===== config.mk =====
export PLATFORM = asap7
export DESIGN_NAME = bus_arbiter
export DESIGN_NICKNAME = d
export VERILOG_FILES = /design/src/rtl/bus_pkg.sv /design/src/rtl/rr_pick.sv /design/src/rtl/bus_arbiter.sv
export SDC_FILE = /design/constraint.sdc
export NUM_CORES = 1
export LEC_CHECK = 0
export ABC_CLOCK_PERIOD_IN_PS = 358
export BUFFER_PORTS_ARGS = -buffer_cell BUFx2_ASAP7_75t_R
export CORE_MARGIN = 1.2
export CORE_UTILIZATION = 60
export CORNER = BC
export DETAILED_ROUTE_END_ITERATION = 6
export PLACE_DENSITY = 0.9
export SYNTH_ARGS = -nofsm -noshare
export SYNTH_HDL_FRONTEND = slang
export SYNTH_SLANG_ARGS = --single-unit

===== constraint.sdc =====
# times in ps, capacitances in fF
create_clock -name clk -period 358 [get_ports clk]
set_clock_uncertainty 20 [all_clocks]
set_input_delay 107.4 -clock clk [delete_from_list [all_inputs] [get_ports clk]]
set_output_delay 107.4 -clock clk [all_outputs]
set_load 0.5 [all_outputs]

===== src/rtl/bus_pkg.sv =====
// Shared definitions for the datapath bus arbiter: source indices, default width, FSM states.
package bus_pkg;

  localparam int SRC_PC = 0;
  localparam int SRC_AR = 1;
  localparam int SRC_AC = 2;
  localparam int SRC_R  = 3;
  localparam int SRC_DM = 4;
  localparam int SRC_IM = 5;
  localparam int SRC_DR = 6;

  localparam int BUS_NUM_SRC  = 7;
  localparam int BUS_MAX_HOLD = 8;

  typedef enum logic [1:0] {
    ST_IDLE  = 2'd0,
    ST_GRANT = 2'd1,
    ST_TURN  = 2'd2
  } bus_state_e;

endpackage


===== src/rtl/rr_pick.sv =====
// Combinational round-robin picker: first set request at or after i_ptr, wrapping.
module rr_pick #(
  parameter  int N  = 7,
  localparam int IW = (N > 1) ? $clog2(N) : 1
) (
  input  logic [N-1:0]  i_req,
  input  logic [IW-1:0] i_ptr,
  output logic          o_found,
  output logic [IW-1:0] o_idx
);

  // Scan from the far end so the entry nearest i_ptr is written last and wins.
  always_comb begin
    o_found = 1'b0;
    o_idx   = '0;
    for (int k = N - 1; k >= 0; k--) begin
      int j;
      j = int'(i_ptr) + k;
      if (j >= N) j = j - N;
      if (i_req[j]) begin
        o_found = 1'b1;
        o_idx   = IW'(j);
      end
    end
  end

endmodule


===== src/rtl/bus_arbiter.sv =====
// Round-robin owner selection for the shared bus with bounded hold and a dead cycle
// between owners; read_en is registered and one-hot or zero.
module bus_arbiter
  import bus_pkg::*;
#(
  parameter  int NUM_SRC  = BUS_NUM_SRC,
  parameter  int MAX_HOLD = BUS_MAX_HOLD,
  localparam int IW       = (NUM_SRC > 1) ? $clog2(NUM_SRC) : 1
) (
  input  logic               clk,
  input  logic               rst_n,
  input  logic [NUM_SRC-1:0] req,
  output logic [NUM_SRC-1:0] read_en,
  output logic               grant_valid,
  output logic [IW-1:0]      grant_idx,
  output logic               preempt
);

  localparam int HW = (MAX_HOLD < 1) ? 1 : $clog2(MAX_HOLD + 1);

  bus_state_e         r_state, w_nxt_state;
  logic [NUM_SRC-1:0] r_read_en, w_read_en_nxt;
  logic [IW-1:0]      r_grant_idx, w_idx_nxt;
  logic               r_preempt, w_pre_nxt;
  logic [IW-1:0]      r_rr_ptr, w_ptr_nxt;
  logic [HW-1:0]      r_hold, w_hold_nxt;

  logic               w_found;
  logic [IW-1:0]      w_win;
  logic               w_own_req, w_others, w_hold_max, w_force;

  rr_pick #(.N(NUM_SRC)) u_pick (
    .i_req   (req),
    .i_ptr   (r_rr_ptr),
    .o_found (w_found),
    .o_idx   (w_win)
  );

  // While granting, r_read_en is the owner's one-hot mask.
  assign w_own_req  = |(req & r_read_en);
  assign w_others   = |(req & ~r_read_en);
  assign w_hold_max = (MAX_HOLD != 0) && (r_hold == HW'(MAX_HOLD));
  assign w_force    = w_own_req && w_hold_max && w_others;

  always_ff @(posedge clk or negedge rst_n) begin
    if (!rst_n) begin
      r_state     <= ST_IDLE;
      r_read_en   <= '0;
      r_grant_idx <= '0;
      r_preempt   <= 1'b0;
      r_rr_ptr    <= '0;
      r_hold      <= '0;
    end else begin
      r_state     <= w_nxt_state;
      r_read_en   <= w_read_en_nxt;
      r_grant_idx <= w_idx_nxt;
      r_preempt   <= w_pre_nxt;
      r_rr_ptr    <= w_ptr_nxt;
      r_hold      <= w_hold_nxt;
    end
  end

  always_comb begin
    w_nxt_state = r_state;
    case (r_state)
      ST_IDLE, ST_TURN: w_nxt_state = w_found ? ST_GRANT : ST_IDLE;
      ST_GRANT: begin
        if (!w_own_req || w_force) w_nxt_state = ST_TURN;
        else                       w_nxt_state = ST_GRANT;
      end
      default: w_nxt_state = ST_IDLE;
    endcase
  end

  always_comb begin
    w_read_en_nxt = '0;
    w_idx_nxt     = r_grant_idx;
    w_pre_nxt     = 1'b0;
    w_ptr_nxt     = r_rr_ptr;
    w_hold_nxt    = r_hold;
    if (r_state == ST_GRANT) begin
      if (w_nxt_state == ST_GRANT) begin
        w_read_en_nxt = r_read_en;
        if (r_hold < HW'(MAX_HOLD)) w_hold_nxt = r_hold + HW'(1);
      end else begin
        // Release takes priority: preempt only flags a forced drop of a live request.
        w_pre_nxt = w_force;
      end
    end else if (w_found) begin
      w_read_en_nxt = NUM_SRC'(1) << w_win;
      w_idx_nxt     = w_win;
      w_hold_nxt    = HW'(1);
      w_ptr_nxt     = (w_win == IW'(NUM_SRC - 1)) ? '0 : w_win + IW'(1);
    end
  end

  assign read_en     = r_read_en;
  assign grant_valid = |r_read_en;
  assign grant_idx   = r_grant_idx;
  assign preempt     = r_preempt;

endmodule


===== asap7_excerpts/config.mk =====
# From asap7/config.mk (excerpt)
# The design's config.mk overrides what is set with ?=.
export DONT_USE_CELLS          = *x1p*_ASAP7* *xp*_ASAP7*
export DONT_USE_CELLS          += SDF* ICG*
export IO_PLACER_H             ?= M4
export IO_PLACER_V             ?= M5
export MIN_ROUTING_LAYER       ?= M2
export MIN_CLK_ROUTING_LAYER   ?= M4
export MAX_ROUTING_LAYER       ?= M7

===== asap7_excerpts/tech.lef =====
# From asap7/lef/asap7_tech_1x_201209.lef (excerpt)
LAYER M2
  TYPE ROUTING ;
  DIRECTION HORIZONTAL ;
  WIDTH 0.018 ;
  PITCH 0.045 0.036 ;
END M2
LAYER M3
  TYPE ROUTING ;
  DIRECTION VERTICAL ;
  PITCH 0.036 ;
  WIDTH 0.018 ;
END M3
LAYER M4
  TYPE ROUTING ;
  DIRECTION HORIZONTAL ;
  PITCH 0.048 ;
  WIDTH 0.024 ;
END M4
LAYER M5
  TYPE ROUTING ;
  DIRECTION VERTICAL ;
  PITCH 0.048 ;
  WIDTH 0.024 ;
END M5
LAYER M6
  TYPE ROUTING ;
  DIRECTION HORIZONTAL ;
  PITCH 0.064 ;
  WIDTH 0.032 ;
END M6
LAYER M7
  TYPE ROUTING ;
  DIRECTION VERTICAL ;
  PITCH 0.064 ;
  WIDTH 0.032 ;
  TYPE ROUTING ;
  DIRECTION VERTICAL ;
END M7
# From asap7/lef/asap7sc7p5t_28_R_1x_220121a.lef (excerpt)
SITE asap7sc7p5t
  CLASS CORE ;
  SIZE 0.054 BY 0.270 ;
END asap7sc7p5t

===== asap7_excerpts/setRC.tcl =====
# From asap7/setRC.tcl (excerpt)
# kohm/um and fF/um, for estimates until the routed wires are extracted.
set_layer_rc -layer M2 -resistance 4.62311E-02 -capacitance 1.84542E-01
set_layer_rc -layer M3 -resistance 3.63251E-02 -capacitance 1.53955E-01
set_layer_rc -layer M4 -resistance 2.03083E-02 -capacitance 1.89434E-01
set_layer_rc -layer M5 -resistance 1.93005E-02 -capacitance 1.71593E-01
set_layer_rc -layer M6 -resistance 1.18619E-02 -capacitance 1.76146E-01
set_layer_rc -layer M7 -resistance 1.25311E-02 -capacitance 1.47030E-01
set_wire_rc -signal -resistance 3.23151E-02 -capacitance 1.73323E-01
set_wire_rc -clock -resistance 5.13971E-02 -capacitance 1.44549E-01

===== asap7_excerpts/cells.lib =====
/* Excerpt of the cell library that the flow read, with its values unchanged. Cells: for some kinds
   of gate, the type with the most total area after synthesis of the first run. Some cells of the
   worst setup path after layout of the first run are included. Delay tables are given for some arcs
   of that path. Where several tables fit an arc's edges, the slowest sets its delay; tables that
   set no delay on this path are left out. All files have the units and conditions of the first.
   Other cells, attributes and tables are omitted. */
/* asap7/lib/NLDM/asap7sc7p5t_AO_RVT_FF_nldm_211120.lib.gz */
library (asap7sc7p5t_AO_RVT_FF_nldm_211120) {
  delay_model : table_lookup;
  capacitive_load_unit (1,ff);
  leakage_power_unit : "1pW";
  time_unit : "1ps";
  voltage_unit : "1V";
  nom_temperature : 0;
  nom_voltage : 0.77;
  operating_conditions (PVT_0P77V_0C) {
    process : 1;
    temperature : 0;
    voltage : 0.77;
  }
  lu_table_template (delay_template_7x7_x1) {
    variable_1 : input_net_transition;
    variable_2 : total_output_net_capacitance;
  }
  cell (AO21x2_ASAP7_75t_R) {
    area : 0.10206;
    pin (Y) {
      direction : output;
      function : "(A1 * A2) + (B)";
      max_capacitance : 92.16;
      timing () {
        related_pin : "A1";
        timing_sense : positive_unate;
        timing_type : combinational;
        cell_rise (delay_template_7x7_x1) {
          index_1 ("5, 10, 20, 40, 80, 160, 320");
          index_2 ("1.44, 2.88, 5.76, 11.52, 23.04, 46.08, 92.16");
          values ( \
            "14.9808, 17.5119, 21.8727, 29.8052, 45.1479, 75.5771, 136.328", \
            "15.9073, 18.4379, 22.793, 30.7305, 46.0625, 76.4934, 137.245", \
            "17.6515, 20.1772, 24.5338, 32.458, 47.7854, 78.2067, 138.956", \
            "20.2086, 22.7785, 27.224, 35.2069, 50.5635, 81.0059, 141.766", \
            "23.8018, 26.4612, 30.9551, 39.0267, 54.4841, 84.9981, 145.758", \
            "28.2455, 31.0709, 35.7099, 43.8308, 59.278, 89.8334, 150.659", \
            "32.6855, 35.8498, 40.8826, 49.2906, 64.9376, 95.4931, 156.287" \
          );
        }
      }
    }
    pin (A1) {
      direction : input;
      capacitance : 0.619635;
      rise_capacitance : 0.619635;
      fall_capacitance : 0.612907;
    }
    pin (A2) {
      direction : input;
      capacitance : 0.635558;
      rise_capacitance : 0.635482;
      fall_capacitance : 0.635558;
    }
    pin (B) {
      direction : input;
      capacitance : 0.635811;
      rise_capacitance : 0.628616;
      fall_capacitance : 0.635811;
    }
  }
  cell (AO221x1_ASAP7_75t_R) {
    area : 0.1458;
    leakage_power () {
      value : 77.6341;
    }
    pin (Y) {
      direction : output;
      function : "(A1 * A2) + (B1 * B2) + (C)";
      max_capacitance : 46.08;
    }
    pin (A1) {
      direction : input;
      capacitance : 0.524398;
      rise_capacitance : 0.51688;
      fall_capacitance : 0.524398;
    }
    pin (A2) {
      direction : input;
      capacitance : 0.490212;
      rise_capacitance : 0.487368;
      fall_capacitance : 0.490212;
    }
    pin (B1) {
      direction : input;
      capacitance : 0.570435;
      rise_capacitance : 0.570421;
      fall_capacitance : 0.570435;
    }
    pin (B2) {
      direction : input;
      capacitance : 0.537586;
      rise_capacitance : 0.537586;
      fall_capacitance : 0.532511;
    }
    pin (C) {
      direction : input;
      capacitance : 0.534412;
      rise_capacitance : 0.526688;
      fall_capacitance : 0.534412;
    }
  }
}
/* asap7/lib/NLDM/asap7sc7p5t_OA_RVT_FF_nldm_211120.lib.gz */
library (asap7sc7p5t_OA_RVT_FF_nldm_211120) {
  lu_table_template (delay_template_7x7_x1) {
    variable_1 : input_net_transition;
    variable_2 : total_output_net_capacitance;
  }
  cell (OA211x2_ASAP7_75t_R) {
    area : 0.11664;
    pin (Y) {
      direction : output;
      function : "(A1 * B * C) + (A2 * B * C)";
      max_capacitance : 92.16;
      timing () {
        related_pin : "C";
        timing_sense : positive_unate;
        timing_type : combinational;
        when : "(A1 * A2 * B)";
        cell_fall (delay_template_7x7_x1) {
          index_1 ("5, 10, 20, 40, 80, 160, 320");
          index_2 ("1.44, 2.88, 5.76, 11.52, 23.04, 46.08, 92.16");
          values ( \
            "27.1437, 30.0481, 34.6625, 42.3958, 56.3538, 83.3534, 137.074", \
            "28.6706, 31.5883, 36.2155, 43.9349, 57.895, 84.929, 138.605", \
            "31.9513, 34.8739, 39.486, 47.2416, 61.2327, 88.2592, 141.959", \
            "39.046, 41.9706, 46.5695, 54.2892, 68.2576, 95.2904, 148.977", \
            "51.105, 54.2167, 59.0118, 66.8086, 80.8461, 107.709, 161.442", \
            "68.6112, 72.0345, 77.2663, 85.5249, 99.8177, 126.838, 180.398", \
            "94.7547, 98.6063, 104.514, 113.382, 128.08, 155.176, 208.584" \
          );
        }
      }
    }
    pin (A1) {
      direction : input;
      capacitance : 0.541166;
      rise_capacitance : 0.536639;
      fall_capacitance : 0.541166;
    }
    pin (A2) {
      direction : input;
      capacitance : 0.570419;
      rise_capacitance : 0.570067;
      fall_capacitance : 0.570419;
    }
    pin (B) {
      direction : input;
      capacitance : 0.437017;
      rise_capacitance : 0.437017;
      fall_capacitance : 0.430291;
    }
    pin (C) {
      direction : input;
      capacitance : 0.447261;
      rise_capacitance : 0.447261;
      fall_capacitance : 0.439142;
    }
  }
  cell (OA21x2_ASAP7_75t_R) {
    area : 0.10206;
    leakage_power () {
      value : 118.393;
    }
    pin (Y) {
      direction : output;
      function : "(A1 * B) + (A2 * B)";
      max_capacitance : 92.16;
    }
    pin (A1) {
      direction : input;
      capacitance : 0.618357;
      rise_capacitance : 0.61012;
      fall_capacitance : 0.618357;
    }
    pin (A2) {
      direction : input;
      capacitance : 0.64849;
      rise_capacitance : 0.64849;
      fall_capacitance : 0.648421;
    }
    pin (B) {
      direction : input;
      capacitance : 0.636321;
      rise_capacitance : 0.636321;
      fall_capacitance : 0.629252;
    }
  }
}
/* asap7/lib/NLDM/asap7sc7p5t_SIMPLE_RVT_FF_nldm_211120.lib.gz */
library (asap7sc7p5t_SIMPLE_RVT_FF_nldm_250407) {
  lu_table_template (delay_template_7x7) {
    variable_1 : input_net_transition;
    variable_2 : total_output_net_capacitance;
  }
  cell (AND2x2_ASAP7_75t_R) {
    area : 0.08748;
    cell_leakage_power : 91.3895;
    leakage_power () {
      value : 91.3895;
    }
    pin (Y) {
      direction : output;
      function : "(A * B)";
      max_capacitance : 92.16;
    }
    pin (A) {
      direction : input;
      capacitance : 0.565527;
      rise_capacitance : 0.565527;
      fall_capacitance : 0.554236;
    }
    pin (B) {
      direction : input;
      capacitance : 0.577011;
      rise_capacitance : 0.576139;
      fall_capacitance : 0.577011;
    }
  }
  cell (OR3x1_ASAP7_75t_R) {
    area : 0.08748;
    pin (Y) {
      direction : output;
      function : "(A) + (B) + (C)";
      max_capacitance : 46.08;
      timing () {
        related_pin : "C";
        timing_sense : positive_unate;
        timing_type : combinational;
        cell_fall (delay_template_7x7) {
          index_1 ("5, 10, 20, 40, 80, 160, 320");
          index_2 ("0.72, 1.44, 2.88, 5.76, 11.52, 23.04, 46.08");
          values ( \
            "19.7481, 22.3152, 26.5745, 33.9556, 47.627, 74.3527, 127.546", \
            "20.6325, 23.1986, 27.4568, 34.8433, 48.5186, 75.2448, 128.466", \
            "22.3352, 24.8895, 29.1497, 36.5426, 50.231, 76.9363, 130.167", \
            "24.8863, 27.5249, 31.9081, 39.4055, 53.1461, 79.8719, 133.097", \
            "28.8688, 31.6153, 36.1276, 43.787, 57.6517, 84.5071, 137.781", \
            "35.5537, 38.5003, 43.2339, 51.0964, 65.1403, 92.0723, 145.468", \
            "46.9844, 50.262, 55.4162, 63.687, 78.1133, 105.19, 158.615" \
          );
        }
      }
    }
    pin (A) {
      direction : input;
      capacitance : 0.653695;
      rise_capacitance : 0.653695;
      fall_capacitance : 0.652467;
    }
    pin (B) {
      direction : input;
      capacitance : 0.613187;
      rise_capacitance : 0.60146;
      fall_capacitance : 0.613187;
    }
    pin (C) {
      direction : input;
      capacitance : 0.646268;
      rise_capacitance : 0.633163;
      fall_capacitance : 0.646268;
    }
  }
}
/* asap7/lib/NLDM/asap7sc7p5t_SEQ_RVT_FF_nldm_220123.lib */
library (asap7sc7p5t_SEQ_RVT_FF_nldm_220123) {
  cell (DFFASRHQNx1_ASAP7_75t_R) {
    area : 0.37908;
    leakage_power () {
      value : 190.671;
    }
    pin (QN) {
      direction : output;
      function : "IQN";
      max_capacitance : 46.08;
    }
    pin (CLK) {
      direction : input;
      capacitance : 0.503152;
      rise_capacitance : 0.503152;
      fall_capacitance : 0.502958;
    }
    pin (D) {
      direction : input;
      capacitance : 0.623429;
      rise_capacitance : 0.623429;
      fall_capacitance : 0.620511;
    }
    pin (RESETN) {
      direction : input;
      capacitance : 0.802909;
      rise_capacitance : 0.802909;
      fall_capacitance : 0.800303;
    }
    pin (SETN) {
      direction : input;
      capacitance : 1.16446;
      rise_capacitance : 1.16211;
      fall_capacitance : 1.16446;
    }
    ff (IQN,IQNN) {
      clear : "!SETN";
      clocked_on : "CLK";
      next_state : "!D";
      preset : "!RESETN";
    }
  }
}

* After elaboration in Yosys (flattened, before gate mapping) *
Cells that the tools add are included.

storage, ports and cells
  flip-flop bits (word level) = 20
  input bits = 9

cells by class
  $add $sub $neg = 15
  magnitude comparators = 15
  equal/unequal tests = 8
  shift-type cells = 1
  muxes and demuxes = 55
  bitwise gates (word level) = 4
  reductions and logical operators = 12

operators with widths
  operator               count
  $lt 32x5->1 const B    7
  $mux 32                7
  $ge 32x4->1 const B    6
  $sub 32x4->32 const B  6
  $mux 1                 24
  $mux 3                 8
  $bmux 1 s3             7
  $mux 7                 3
  $reduce_or 7->1        3
  $mux 4                 4
  $and 7x7->7            2
  $add 3x3->4 const B    3
  $add 3x2->4 const B    2
  $not 7->7              1
  $shl 1x3->7 const A    1
  $add 3x1->4 const B    1
  $add 4x1->4 const B    1
  $eq 2x1->1 const B     2
  $eq 4x4->1 const B     1
  $lt 4x4->1 const B     1
  $ne 2x1->1 const B     2
  $pmux 2 s2             1
  $sub 3x3->4 const B    1
  $add 3x1->3 const B    1
  14 further kinds       15

* Depth between registers and ports, before layout *
Gate-level depths: netlist of the first run.

  depth in word-level cells = 18
  depth in mapped cells = 12

* Hierarchy *
Synthesis of the first run repeated with hierarchy kept, for this count alone.

unflattened totals
  cells, all modules = 281
  area, all modules = 33.359 µm²

by module, submodules not included
  module       times used  cells each  area an instance (µm²)  seq. area each (µm²)
  rr_pick      1           181         18.123                  0.000
  bus_arbiter  1           100         15.236                  7.582

* Worst setup path after synthesis of the first run *
Ideal clock, no wire load.

  path kind = input to register
  from = in req[2]
  to = reg r_rr_ptr[1]
  setup time = 14.9 ps
  arrival = 319.1 ps
  data required time = 323.1 ps
  slack = 4.0 ps
  stages on the path = 11
  path buffers = 2
  cells stage by stage = BUFx2 NAND2x2 OA21x2 AO221x1 OA22x2 OA211x2 OA211x2 OA21x2 BUFx6f AOI211x1 AO221x1

between the ends
  word-level cells in the longest chain between the ends = 12
  elaborated cells on any way between the ends = 39
  those cells by class = add/sub: 1; eq/ne: 1; mux: 36; reduce/logical: 1

RTL lines
  what                                        RTL line           text
  from (decl)                                 bus_arbiter.sv:12  input logic [NUM_SRC-1:0] req,
  $bmux 1 s3                                  rr_pick.sv:20      if (i_req[j]) begin
  $mux 1 (implied by the code) (2 in series)  rr_pick.sv:20
  $mux 3 (7 in series)                        rr_pick.sv:20
  $add 3x1->3 or $eq 3x3->1 (tied branches)   bus_arbiter.sv:93  w_ptr_nxt = (w_win == IW'(NUM_SRC - 1)) ? '0 : w_win + IW'(1);
  $mux 3                                      bus_arbiter.sv:93
  to (signal assigned)                        bus_arbiter.sv:58  r_rr_ptr <= w_ptr_nxt;
  to (decl)                                   bus_arbiter.sv:25  logic [IW-1:0] r_rr_ptr, w_ptr_nxt;

Parallel ways exist; a longest one is shown, timed or not. The select of a mux whose other input is x is not followed.
A chain may end at the register's enable or synchronous reset.

* Worst setup path in the final report of the first run *
  from = reg r_rr_ptr[0]
  to = reg r_rr_ptr[0]

between the ends
  word-level cells in the longest chain between the ends = 15
  elaborated cells on any way between the ends = 66
  those cells by class = add/sub: 14; order compare: 7; eq/ne: 1; mux: 43; reduce/logical: 1

RTL lines
  what                                          RTL line           text
  $add 3x3->4                                   rr_pick.sv:18      j = int'(i_ptr) + k;
  $sub 32x4->32 or $ge 32x4->1 (tied branches)  rr_pick.sv:19      if (j >= N) j = j - N;
  $mux 32                                       rr_pick.sv:19
  $bmux 1 s3                                    rr_pick.sv:20
  $mux 1 (implied by the code) (2 in series)    rr_pick.sv:20
  $mux 3 (7 in series)                          rr_pick.sv:20
  $add 3x1->3 or $eq 3x3->1 (tied branches)     bus_arbiter.sv:93
  $mux 3                                        bus_arbiter.sv:93

Parallel ways exist; a longest one is shown, timed or not. The select of a mux whose other input is x is not followed.

* Cells and area after synthesis of the first run, for the excerpt's cell types *
instances and area
  cell type         count  total area (µm²)
  DFFASRHQNx1       20     7.582
  AO221x1           13     1.895
  AND2x2            18     1.575
  OA21x2            13     1.327
  OA211x2           7      0.816
  OR3x1             5      0.437
  AO21x2            1      0.102
  other types (35)  175    17.948
  all cells         252    31.682

* Cell delays on the worst setup path of the routed design of the first run *
Loads are pin plus wire capacitance. Wire resistance can move a delay away from a plain table lookup.

launch
  path kind = register to register
  launch clock arrival = 34.7 ps

arcs
  cell type    pins     edges       input wire delay (ps)  slew at the input (ps)  load (fF)  arc delay (ps)
  DFFASRHQNx1  CLK->QN  rise->fall  0.0                    25.1                    8.11       67.7
  INVx3        A->Y     fall->rise  1.1                    54.2                    15.84      31.0
  AO21x2       A1->Y    rise->rise  0.8                    46.1                    2.89       23.3
  AOI221x1     A2->Y    rise->fall  0.1                    13.4                    4.21       28.1
  AO221x1      B2->Y    fall->fall  0.8                    49.6                    0.74       30.3
  OR3x1        C->Y     fall->fall  0.1                    9.5                     0.54       19.9
  OA211x2      C->Y     fall->fall  0.0                    7.5                     0.73       26.5
  AO221x1      A2->Y    fall->fall  0.1                    9.3                     6.43       37.3
  NAND2x1      B->Y     fall->rise  0.7                    38.0                    2.79       21.7
  AO221x1      B1->Y    rise->rise  0.4                    27.1                    0.69       22.4

end of the path
  arrival = 346.9 ps
  data required time = 362.8 ps
  slack = 15.9 ps

==> summary.md, run 1 <==
| Metric | Value |
|---|---|
| Yosys cell types | `between 40 and 50` |
| Fmax | `2.923 GHz` |
| Max_cap viols | `0` |
| Initial Util | `~63%` |
| Max clock buf depth | `2` |
| Core ar. | `50.42 um2` |
| CTS resizes | `0` |
| Crit Path Category | `reg -> reg` |
| Hold Path Class | `reg -> reg` |
| Async set or reset register ratio after synthesis | `100.0%` |
| Worst-path maximum fanout | `19` |
| CP Data Arrival Time | `around 350 ps` |
| # nets final | `between 300 and 400` |
| Yosys reg bits | `20` |
| CTS tree | `built` |
| Fin util | `~73%` |
| Die width | `9.666 um` |
| Pins Over Slew Limit | `0` |
| Final Worst Setup Slack | `15.86 ps` |
| Pin count of the biggest net entering global routing | `21` |
| Placed Instance Area | `36.61 um2` |
| Post CTS Setup Buffer Count | `0` |
| Placer Congestion | `approximately 0.64` |
| Vias in the first global route | `roughly 2500` |
| Rel. slew slack | `80.08%` |
| Min Tclk post-route | `342.1 ps` |
| Port Buffer Count | `20` |
| Crit. End Element | `flip-flop` |
| Worst-Margin Slew | `~64 ps` |
| Sequential area share after synthesis | `23.93%` |
| Reg2reg setup slack | `16 ps` |
| Via-to-Cell Ratio | `about 8.1` |
| Clock Tree Root | `BUFx2` |
| RSZ-0062 raised after global routing | `no` |
| Avg Inst Size Synth | `~0.13 um2` |
| Final WL | `roughly 790 um` |
| Tot GR Track Use | `10.56%` |
| Startpoint Class | `flip-flop` |
| Chip height | `roughly 9.7 um` |
| DRC violations left | `0` |
| First-pass GRT wire length | `about 1200 um` |
| Mapped cell area | `between 30 and 40 um2` |
| Final Hold Viols | `0` |
| Full die area | `roughly 93 um2` |
| CTS H-tree lvls | `1` |
| Mapped Cells | `252` |
| Skew-Pair Late Insertion Delay | `approximately 35 ps` |
| R2R depth | `9` |
| I/O pin count | `21` |
| DP Worst Slack | `-10.31 ps` |
| Placed Cells | `between 300 and 400` |
| Ant diodes | `0` |
| Post-route insts no fill | `360` |
| DRT iter0 DRCs | `84` |
| Critical path required time | `approximately 360 ps` |
| Final Cycle Share | `95.57%` |
| Count of final setup violators | `0` |
| # clock sinks | `20` |
| Final ANT Viol Nets | `0` |
| GRT overflow | `0` |
| Dpl hpwl | `approximately 620 um` |
| Hold path cells | `1` |
| Reg clk slew, reported paths | `around 25 ps` |
| Drt first pass iters | `4` |
| # hold bufs at CTS | `0` |
| Total number of vias | `slightly below 3000` |
| Status | `finished, final reports clean` |
| FP Rows | `26` |
| P&R area growth vs syn | `16.80%` |
| CTS buffer count | `3` |
| Synth Flop Type | `DFFASRHQNx1` |
| Share of post-route cells with drive strength above 1 | `39.29%` |
| Fin area | `roughly 37 um2` |
| Routed WL per cell | `roughly 2.2 um` |
| Yosys warnings | `1` |
[cell type report]
type | count | area (um2)
multi-input combinational | 191 | 21.23
timing repair buffer | 50 | 4.374
tap | 52 | 1.516
tie | 20 | 0.8748
fill | 245 | 13.41
clock buffer | 4 | 0.3937
inverter | 23 | 1.035
sequential | 20 | 7.582
[path summary, 6_finish.rpt]
| path | to | from |
|---|---|---|
| setup / recovery | r_rr_ptr[0]$_DFFE_PN0P_ | r_rr_ptr[0]$_DFFE_PN0P_ |
| hold / removal | grant_idx[1]$_DFFE_PN0P_ | grant_idx[1]$_DFFE_PN0P_ |
| setup reg to reg | r_rr_ptr[0]$_DFFE_PN0P_ | r_rr_ptr[0]$_DFFE_PN0P_ |
| hold reg to reg | grant_idx[1]$_DFFE_PN0P_ | grant_idx[1]$_DFFE_PN0P_ |
| max in group asynchronous | grant_idx[0]$_DFFE_PN0P_ | rst_n |
| min in group asynchronous | preempt$_DFF_PN0_ | rst_n |
[critical path, stage by stage, from the launching register on]
cell and delay, ps:
DFFASRHQNx1 68, INVx3 31, AO21x2 23, AOI221x1 28, AO221x1 30, OR3x1 20, OA211x2 26, AO221x1 37
NAND2x1 22, AO221x1 22
[flip-flops by register name, summed over array words and instances, names as in the netlist]
| name | count |
|---|---|
| grant_idx | 3 |
| preempt | 1 |
| r_hold | 4 |
| r_rr_ptr | 3 |
| r_state | 2 |
| read_en | 7 |
[synthesized netlist by cell type, types with 4 or more instances]
cell type    instances  area (um2)
AOI21x1              7      0.8165
AO221x1             13       1.895
AND3x1              16       1.400
BUFx6f               4      0.5832
OAI22x1              4      0.5832
DFFASRHQNx1         20       7.582
OAI21x1              7      0.8165
OA211x2              7      0.8165
OR3x1                5      0.4374
BUFx2                9      0.6561
INVx1               22      0.9623
OR2x2                8      0.6998
AO32x1              11       1.283
XNOR2x2              6      0.9623
AND2x2              18       1.575
AO22x1               7      0.9185
NAND2x1             12       1.050
NOR2x1              10      0.8748
OA21x2              13       1.327
AO21x1              20       1.750
[logic make-up after synthesis]
family | after synthesis | synth area share (%)
AOI/OAI and AO/OA | 102 | 39.12
other | 1 | 0.1381
DFF | 20 | 23.93
and+or+nand+nor | 83 | 24.85
xor gates and xnor gates | 6 | 3.037
buffers and inverters | 40 | 8.928
[cell usage in the layout (no fill, tap or decap), types with 6 or more instances in the layout]
cell and n:
AO221x1 13, OA21x2 13, DFFASRHQNx1 20, NAND2x1 12
AO32x1 11, AND3x1 16, XNOR2x2 6, AND2x2 18
OR2x2 8, OA211x2 7, AO22x1 7, OAI21x1 7
INVx1 22, AO21x1 20, NOR2x1 10, BUFx2 23
TIEHIx1 20, AOI21x1 7, BUFx3 25
[metal layers]
layer | wire length, um | share of wire [%] | GRT usage [%]
M5 | 36 | 4.6 | 1.922
M2 | 230 | 29 | 23.84
M6 | 0 | 0 | 0
M7 | 0 | 0 | 0
M3 | 386 | 49 | 22.22
M4 | 133 | 17 | 2.748
[through the flow]
stage                     TNS (ps)  hold WS, ps
final                            0        19.91
after CTS                        0        20.17
after floorplan                  0        17.99
after global routing             0        21.12
after global placement      -18.64        19.19
after detailed placement    -48.12        19.73
Power of run 1 is not shown: default switching activity piles up to over one toggle a cycle in this logic, so the estimate is an artifact.
==> inputs of run 2 (changes only) <==
- ABC_CLOCK_PERIOD_IN_PS: 358 -> 280
- CORE_UTILIZATION: 60 -> 55
- PLACE_DENSITY: 0.9 -> 0.87
- clock period: 358 -> 280 ps (I/O delays scaled with it)
==> run 2 against run 1 <==
Against the previous run: the flow now finishes with violations (setup timing); design area is 15% higher; fmax up 9.7%; sequential share of layout area down 2.7 points; non-clock buffer count is 51 higher.
==> summary.md, run 2 (synthesis gave the netlist of run 1 again) <==
| Metric | Value |
|---|---|
| Status | `finished, violations left` |
| Failing checks | `setup timing` |
| Critical Path Start | `r_rr_ptr[0]$_DFFE_PN0P_` |
| FP Rows | `27 (+3.8%)` |
| Total number of vias | `3270 (+12%)` |
| # hold bufs at CTS | `0 (unchanged)` |
| Rel. slew slack | `79.24% (-0.83 points)` |
| DRC violations left | `0 (unchanged)` |
| Fmax | `3.208 GHz (+9.7%)` |
| Worst-Margin Slew | `66.42 ps (+2.664 ps)` |
| Slowest stage cell, crit path | `DFFASRHQNx1` |
| Critical path depth | `11 (+2)` |
| Final Cycle Share | `111.3% (+16 points)` |
| Drt first pass iters | `4 (unchanged)` |
| Worst path top cell family by delay | `compound AO/OA/AOI/OAI gates` |
| P&R area growth vs syn | `34.65%` |
| Max_cap viols | `0 (unchanged)` |
| Initial Util | `57.90% (-4.9 points)` |
| CTS tree | `built` |
| Ant diodes | `0 (unchanged)` |
| CP max stage delay | `51 ps (-17 ps)` |
| Full die area | `99.78 um2 (+6.8%)` |
| Share of post-route cells with drive strength above 1 | `51.81% (+13 points)` |
| Hold path cells | `1 (unchanged)` |
| Core ar. | `54.72 um2 (+8.5%)` |
| Reg clk slew, reported paths | `24 ps (about the same)` |
| Startpoint Class | `flip-flop` |
| CP Data Arrival Time | `315 ps (-32 ps)` |
| Worst r2r src | `r_rr_ptr[0]$_DFFE_PN0P_` |
| Clock Tree Root | `BUFx2` |
| Dpl hpwl | `695.7 um (+13%)` |
| DRT iter0 DRCs | `92 (+9.5%)` |
| Min Tclk post-route | `311.8 ps (-30.38 ps)` |
| Final hold slack | `23.84 ps (+3.935 ps)` |
| CTS H-tree lvls | `1 (unchanged)` |
| Tot GR Track Use | `11.96% (+1.4 points)` |
| Via-to-Cell Ratio | `7.918 (-2.0%)` |
| Most frequent cells in the layout | `BUFx3, BUFx2, INVx1, DFFASRHQNx1, TIEHIx1` |
| RSZ-0062 raised after global routing | `yes` |
| Pin count of the biggest net entering global routing | `21 (unchanged)` |
| # nets final | `370 (+16%)` |
| Crit Path Category | `reg -> reg` |
| Fin area | `42.66 um2 (+15%)` |
| Setup_tns | `-411.5 ps (-411.5 ps)` |
| Max FFs per register | `7 (unchanged)` |
| First-pass GRT wire length | `1497 um (+21%)` |
| Fill count | `214 (-13%)` |
| Final Hold Viols | `0 (unchanged)` |
| Die width | `9.989 um (+3.3%)` |
| Pins Over Slew Limit | `0 (unchanged)` |
| CTS buffer count | `3 (unchanged)` |
| # clock sinks | `20 (unchanged)` |
| Reg2reg setup slack | `-32 ps (-48 ps)` |
| Critical path required time | `283 ps (-80 ps)` |
| DP Worst Slack | `-59.54 ps (-49.24 ps)` |
| Buffers plus inverters on the worst setup path | `3 (+2)` |
| Placed Instance Area | `40.72 um2 (+11%)` |
| Routed WL per cell | `2.387 um (+9.3%)` |
| GRT overflow | `0 (unchanged)` |
| Max clock buf depth | `2 (unchanged)` |
| Final ANT Viol Nets | `0 (unchanged)` |
| Hold Path Class | `reg -> reg` |
| Crit. End Element | `flip-flop` |
| Worst Setup EP | `r_rr_ptr[1]$_DFFE_PN0P_` |
| Port Buffer Count | `20 (unchanged)` |
| Most common cell after layout, fill and taps aside | `BUFx3` |
| Vias in the first global route | `2985 (+19%)` |
| Skew-Pair Late Insertion Delay | `35 ps (about the same)` |
| Worst-path maximum fanout | `6 (-13)` |
| Worst reg2reg endpoint | `r_rr_ptr[1]$_DFFE_PN0P_` |
| Final Worst Setup Slack | `-31.76 ps (-47.62 ps)` |
| I/O pin count | `21 (unchanged)` |
| CP cell instances | `BUFx6f, BUFx6f, BUFx3, NOR2x1, AO221x1, OA22x2, OA211x2, OA211x2, OA21x2, AOI211x1, AO221x1` |
| R2R depth | `11 (+2)` |
| Chip height | `9.989 um (+3.3%)` |
| Count of final setup violators | `17 (+17)` |
| Final WL | `986 um (+25%)` |
| Placer Congestion | `0.5891 (-8.2%)` |
## run 2: cell count changes in the layout (fill, tap and decap cells not counted), moves of 4 or more
| cell | delta |
|---|---|
| NAND2x1 | -4 |
| AO21x2 | +4 |
| AND2x2 | -5 |
| NAND2x2 | +4 |
| BUFx3 | +44 |
| AO21x1 | -4 |
| AND2x4 | +5 |
| BUFx6f | +7 |
## run 2: cell type report
class,instances,area (um2),share of cell area [%]
multi-input cells,192,22.07,51.74
clock buffers,3,0.2187,0.5126
flip-flops and latches,20,7.582,17.77
well taps,54,1.575,3.691
repair buffers,101,9.244,21.67
inverters,23,1.094,2.563
tie cells,20,0.8748,2.051
## run 2: worst min-delay path by stage
stage | startpoint | end | slack [ps]
after floorplan | grant_idx[1]$_DFFE_PN0P_ | grant_idx[1]$_DFFE_PN0P_ | 18
after global placement | grant_idx[1]$_DFFE_PN0P_ | grant_idx[1]$_DFFE_PN0P_ | 20
after detailed placement | grant_idx[1]$_DFFE_PN0P_ | grant_idx[1]$_DFFE_PN0P_ | 20
after CTS | grant_idx[1]$_DFFE_PN0P_ | grant_idx[1]$_DFFE_PN0P_ | 20
after global routing | grant_idx[1]$_DFFE_PN0P_ | grant_idx[1]$_DFFE_PN0P_ | 24
final | grant_idx[1]$_DFFE_PN0P_ | grant_idx[1]$_DFFE_PN0P_ | 24
## run 2: per-layer routing
metal  global-route usage [%]  routed length (um)
M2                      25.06                 271
M3                      26.40                 509
M4                      3.145                 166
M5                      2.800                  38
M6                          0                   0
M7                          0                   0
## run 2: what timing repair did
item / 4_1_cts / 5_1_grt
resized for setup: 18 / 5
gates cloned: 2 / 0
setup buffers: 7 / 1
endpoints found under the setup margin: 17 / 17
pin swaps: 11 / 8
## run 2: stage by stage
stage / cells / utilization (%)
after floorplan: 271 / -
after global placement: 400 / 74.42
after detailed placement: 400 / 74.42
after CTS: 412 / 77.43
after global routing: 413 / 77.96
final: 413 / 77.96
## run 2: worst register-to-register path: stages (launching register included)
cell         delay [ps]
DFFASRHQNx1          51
BUFx6f               20
BUFx6f               16
BUFx3                15
NOR2x1                9
AO221x1              25
OA22x2               23
OA211x2              29
OA211x2              29
OA21x2               27
AOI211x1             18
AO221x1              19
Power of run 2 is left out for the same reason.
==> inputs of run 3 (changes only) <==
- ABC_CLOCK_PERIOD_IN_PS: 280 -> 320
- CORE_ASPECT_RATIO: unset -> 1.1
- CORE_UTILIZATION: 55 -> 60
- PLACE_DENSITY: 0.87 -> 0.9
- clock period: 280 -> 320 ps (I/O delays scaled with it)
==> run 3 against run 2 <==
Against the previous run: the run now ends clean; first-iteration DRC count is 46% higher; via count down 9.4%; sequential share of layout area grew 1.3 points; register-to-register slack improved by 36 ps; setup slack improved by 36 ps; non-clock buffer count down 25; clock-buffer cell count unchanged; die area is 6.3% lower; critical path depth fell by 1; design area fell by 6.8%; fmax decreased by 1.3%; global-route usage fell by 2.0 points; critical path type unchanged; largest cell class unchanged.
==> summary.md, run 3 (synthesis gave the netlist of run 1 again) <==
| Metric | Value |
|---|---|
| Reg area | `7.582 um2 (unchanged)` |
| DRT iter0 DRCs | `134 (+46%)` |
| Chip height | `10.02 um (+0.32%)` |
| Port Buffer Count | `20 (unchanged)` |
| Core ar. | `49.99 um2 (-8.6%)` |
| Final Cycle Share | `98.75% (-13 points)` |
| Drt first pass iters | `4 (unchanged)` |
| Worst path top cell family by delay | `compound AO/OA/AOI/OAI gates` |
| Dpl hpwl | `617.3 um (-11%)` |
| Pins Over Slew Limit | `0 (unchanged)` |
| Final Worst Setup Slack | `4.009 ps (+35.77 ps)` |
| # clock sinks | `20 (unchanged)` |
| Clock Tree Root | `BUFx2` |
| Via-to-Cell Ratio | `7.631 (-3.6%)` |
| Critical path required time | `322 ps (+39 ps)` |
| # hold bufs at CTS | `0 (unchanged)` |
| Status | `finished, final reports clean` |
| Setup_tns | `0 ps (+411.5 ps)` |
| CTS tree | `built` |
| RSZ-0062 raised after global routing | `no` |
| DRC violations left | `0 (unchanged)` |
| Vias in the first global route | `2582 (-14%)` |
| CTS H-tree lvls | `1 (unchanged)` |
| Tot GR Track Use | `9.926% (-2.0 points)` |
| Max_cap viols | `0 (unchanged)` |
| Reg clk slew, reported paths | `28 ps (+4 ps)` |
| FP Rows | `27 (unchanged)` |
| Most common cell after layout, fill and taps aside | `BUFx3` |
| CP max stage delay | `49 ps (about the same)` |
| Total number of vias | `2961 (-9.4%)` |
| Worst-path maximum fanout | `13 (+7)` |
| Final Hold Viols | `0 (unchanged)` |
| CTS buffer count | `3 (unchanged)` |
| Fmax | `3.165 GHz (-1.3%)` |
| Most frequent cells in the layout | `BUFx3, BUFx2, INVx1` |
| Slowest stage cell, crit path | `DFFASRHQNx1` |
| I/O pin count | `21 (unchanged)` |
| Pin count of the biggest net entering global routing | `27 (+29%)` |
| # nets final | `344 (-7.0%)` |
| Routed WL per cell | `2.124 um (-11%)` |
| CP Data Arrival Time | `318 ps (+4 ps)` |
| Buffers plus inverters on the worst setup path | `3 (unchanged)` |
| Full die area | `93.48 um2 (-6.3%)` |
| Final hold slack | `20.22 ps (-3.628 ps)` |
| Max FFs per register | `7 (unchanged)` |
| Max clock buf depth | `2 (unchanged)` |
| Crit Path Category | `reg -> reg` |
| DP Worst Slack | `-28.01 ps (+31.53 ps)` |
| Skew-Pair Late Insertion Delay | `36 ps (about the same)` |
| Min Tclk post-route | `316.0 ps (+4.229 ps)` |
| Initial Util | `63.37% (+5.5 points)` |
| P&R area growth vs syn | `25.45%` |
| Count of final setup violators | `0 (-17)` |
| Share of post-route cells with drive strength above 1 | `46.11% (-5.7 points)` |
| CP cell instances | `BUFx10, INVx5, AO21x2, AO32x1, NOR3x1, OA211x2, OA211x2, OA21x2, INVx1, AO32x1` |
| GRT overflow | `0 (unchanged)` |
| Rel. slew slack | `80.27% (+1.0 points)` |
| Startpoint Class | `flip-flop` |
| Final ANT Viol Nets | `0 (unchanged)` |
| Hold Path Class | `reg -> reg` |
| Placed Instance Area | `38.68 um2 (-5.0%)` |
| Worst-Margin Slew | `63.14 ps (-3.275 ps)` |
| Ant diodes | `0 (unchanged)` |
| First-pass GRT wire length | `1215 um (-19%)` |
| Final WL | `824 um (-16%)` |
| Fin area | `39.75 um2 (-6.8%)` |
| Fill count | `210 (-1.9%)` |
| Area of the multi-input gates | `21.49 um2 (-2.6%)` |
| Crit. End Element | `flip-flop` |
| Placer Congestion | `0.5513 (-6.4%)` |
| Die width | `9.328 um (-6.6%)` |
## run 3: path summary, 6_finish.rpt
path                                           from                        to  slack (ps)  cells after the start
min in group asynchronous                     rst_n     r_hold[3]$_DFFE_PN0P_          44                      1
hold reg to reg            grant_idx[1]$_DFFE_PN0P_  grant_idx[1]$_DFFE_PN0P_          20                      1
setup / recovery            r_rr_ptr[0]$_DFFE_PN0P_    read_en[6]$_DFFE_PN0P_           4                     10
setup reg to reg            r_rr_ptr[0]$_DFFE_PN0P_    read_en[6]$_DFFE_PN0P_           4                     10
max in group asynchronous                     rst_n    read_en[4]$_DFFE_PN0P_         220                      1
hold / removal             grant_idx[1]$_DFFE_PN0P_  grant_idx[1]$_DFFE_PN0P_          20                      1
## run 3: per-stage QoR
stage	std cells	utilization, %
finish	388	79.50
global route	388	79.50
CTS	382	77.98
detailed placement	378	77.37
global placement	378	77.37
floorplan	271	-
## run 3: layer usage
| layer | wire length, um | vias up | share of wire [%] | track usage [%] |
|---|---|---|---|---|
| M4 | 128 | 25 | 16 | 2.426 |
| M2 | 252 | 1554 | 31 | 22.42 |
| M5 | 13 | 0 | 1.6 | 0.9558 |
| M6 | 0 | 0 | 0 | 0 |
| M1 | - | 1085 | - | - |
| M7 | 0 | - | 0 | 0 |
| M3 | 429 | 297 | 52 | 21.82 |
## run 3: cell type report
type | count | area share [%]
inverter | 23 | 2.678
multi-input combinational | 191 | 54.07
sequential | 20 | 19.08
clock inverter | 1 | 0.1834
tie | 20 | 2.201
clock buffer | 3 | 0.5503
tap | 54 | 3.962
timing repair buffer | 76 | 17.28
## run 3: timing repair
action                                  CTS  global route
resized for setup                         1             8
gates cloned                              0             1
pin swaps                                 0             4
endpoints found under the hold margin     0             0
endpoints found under the setup margin    4             9
setup buffers                             0             5
Power of run 3 is left out for the same reason.
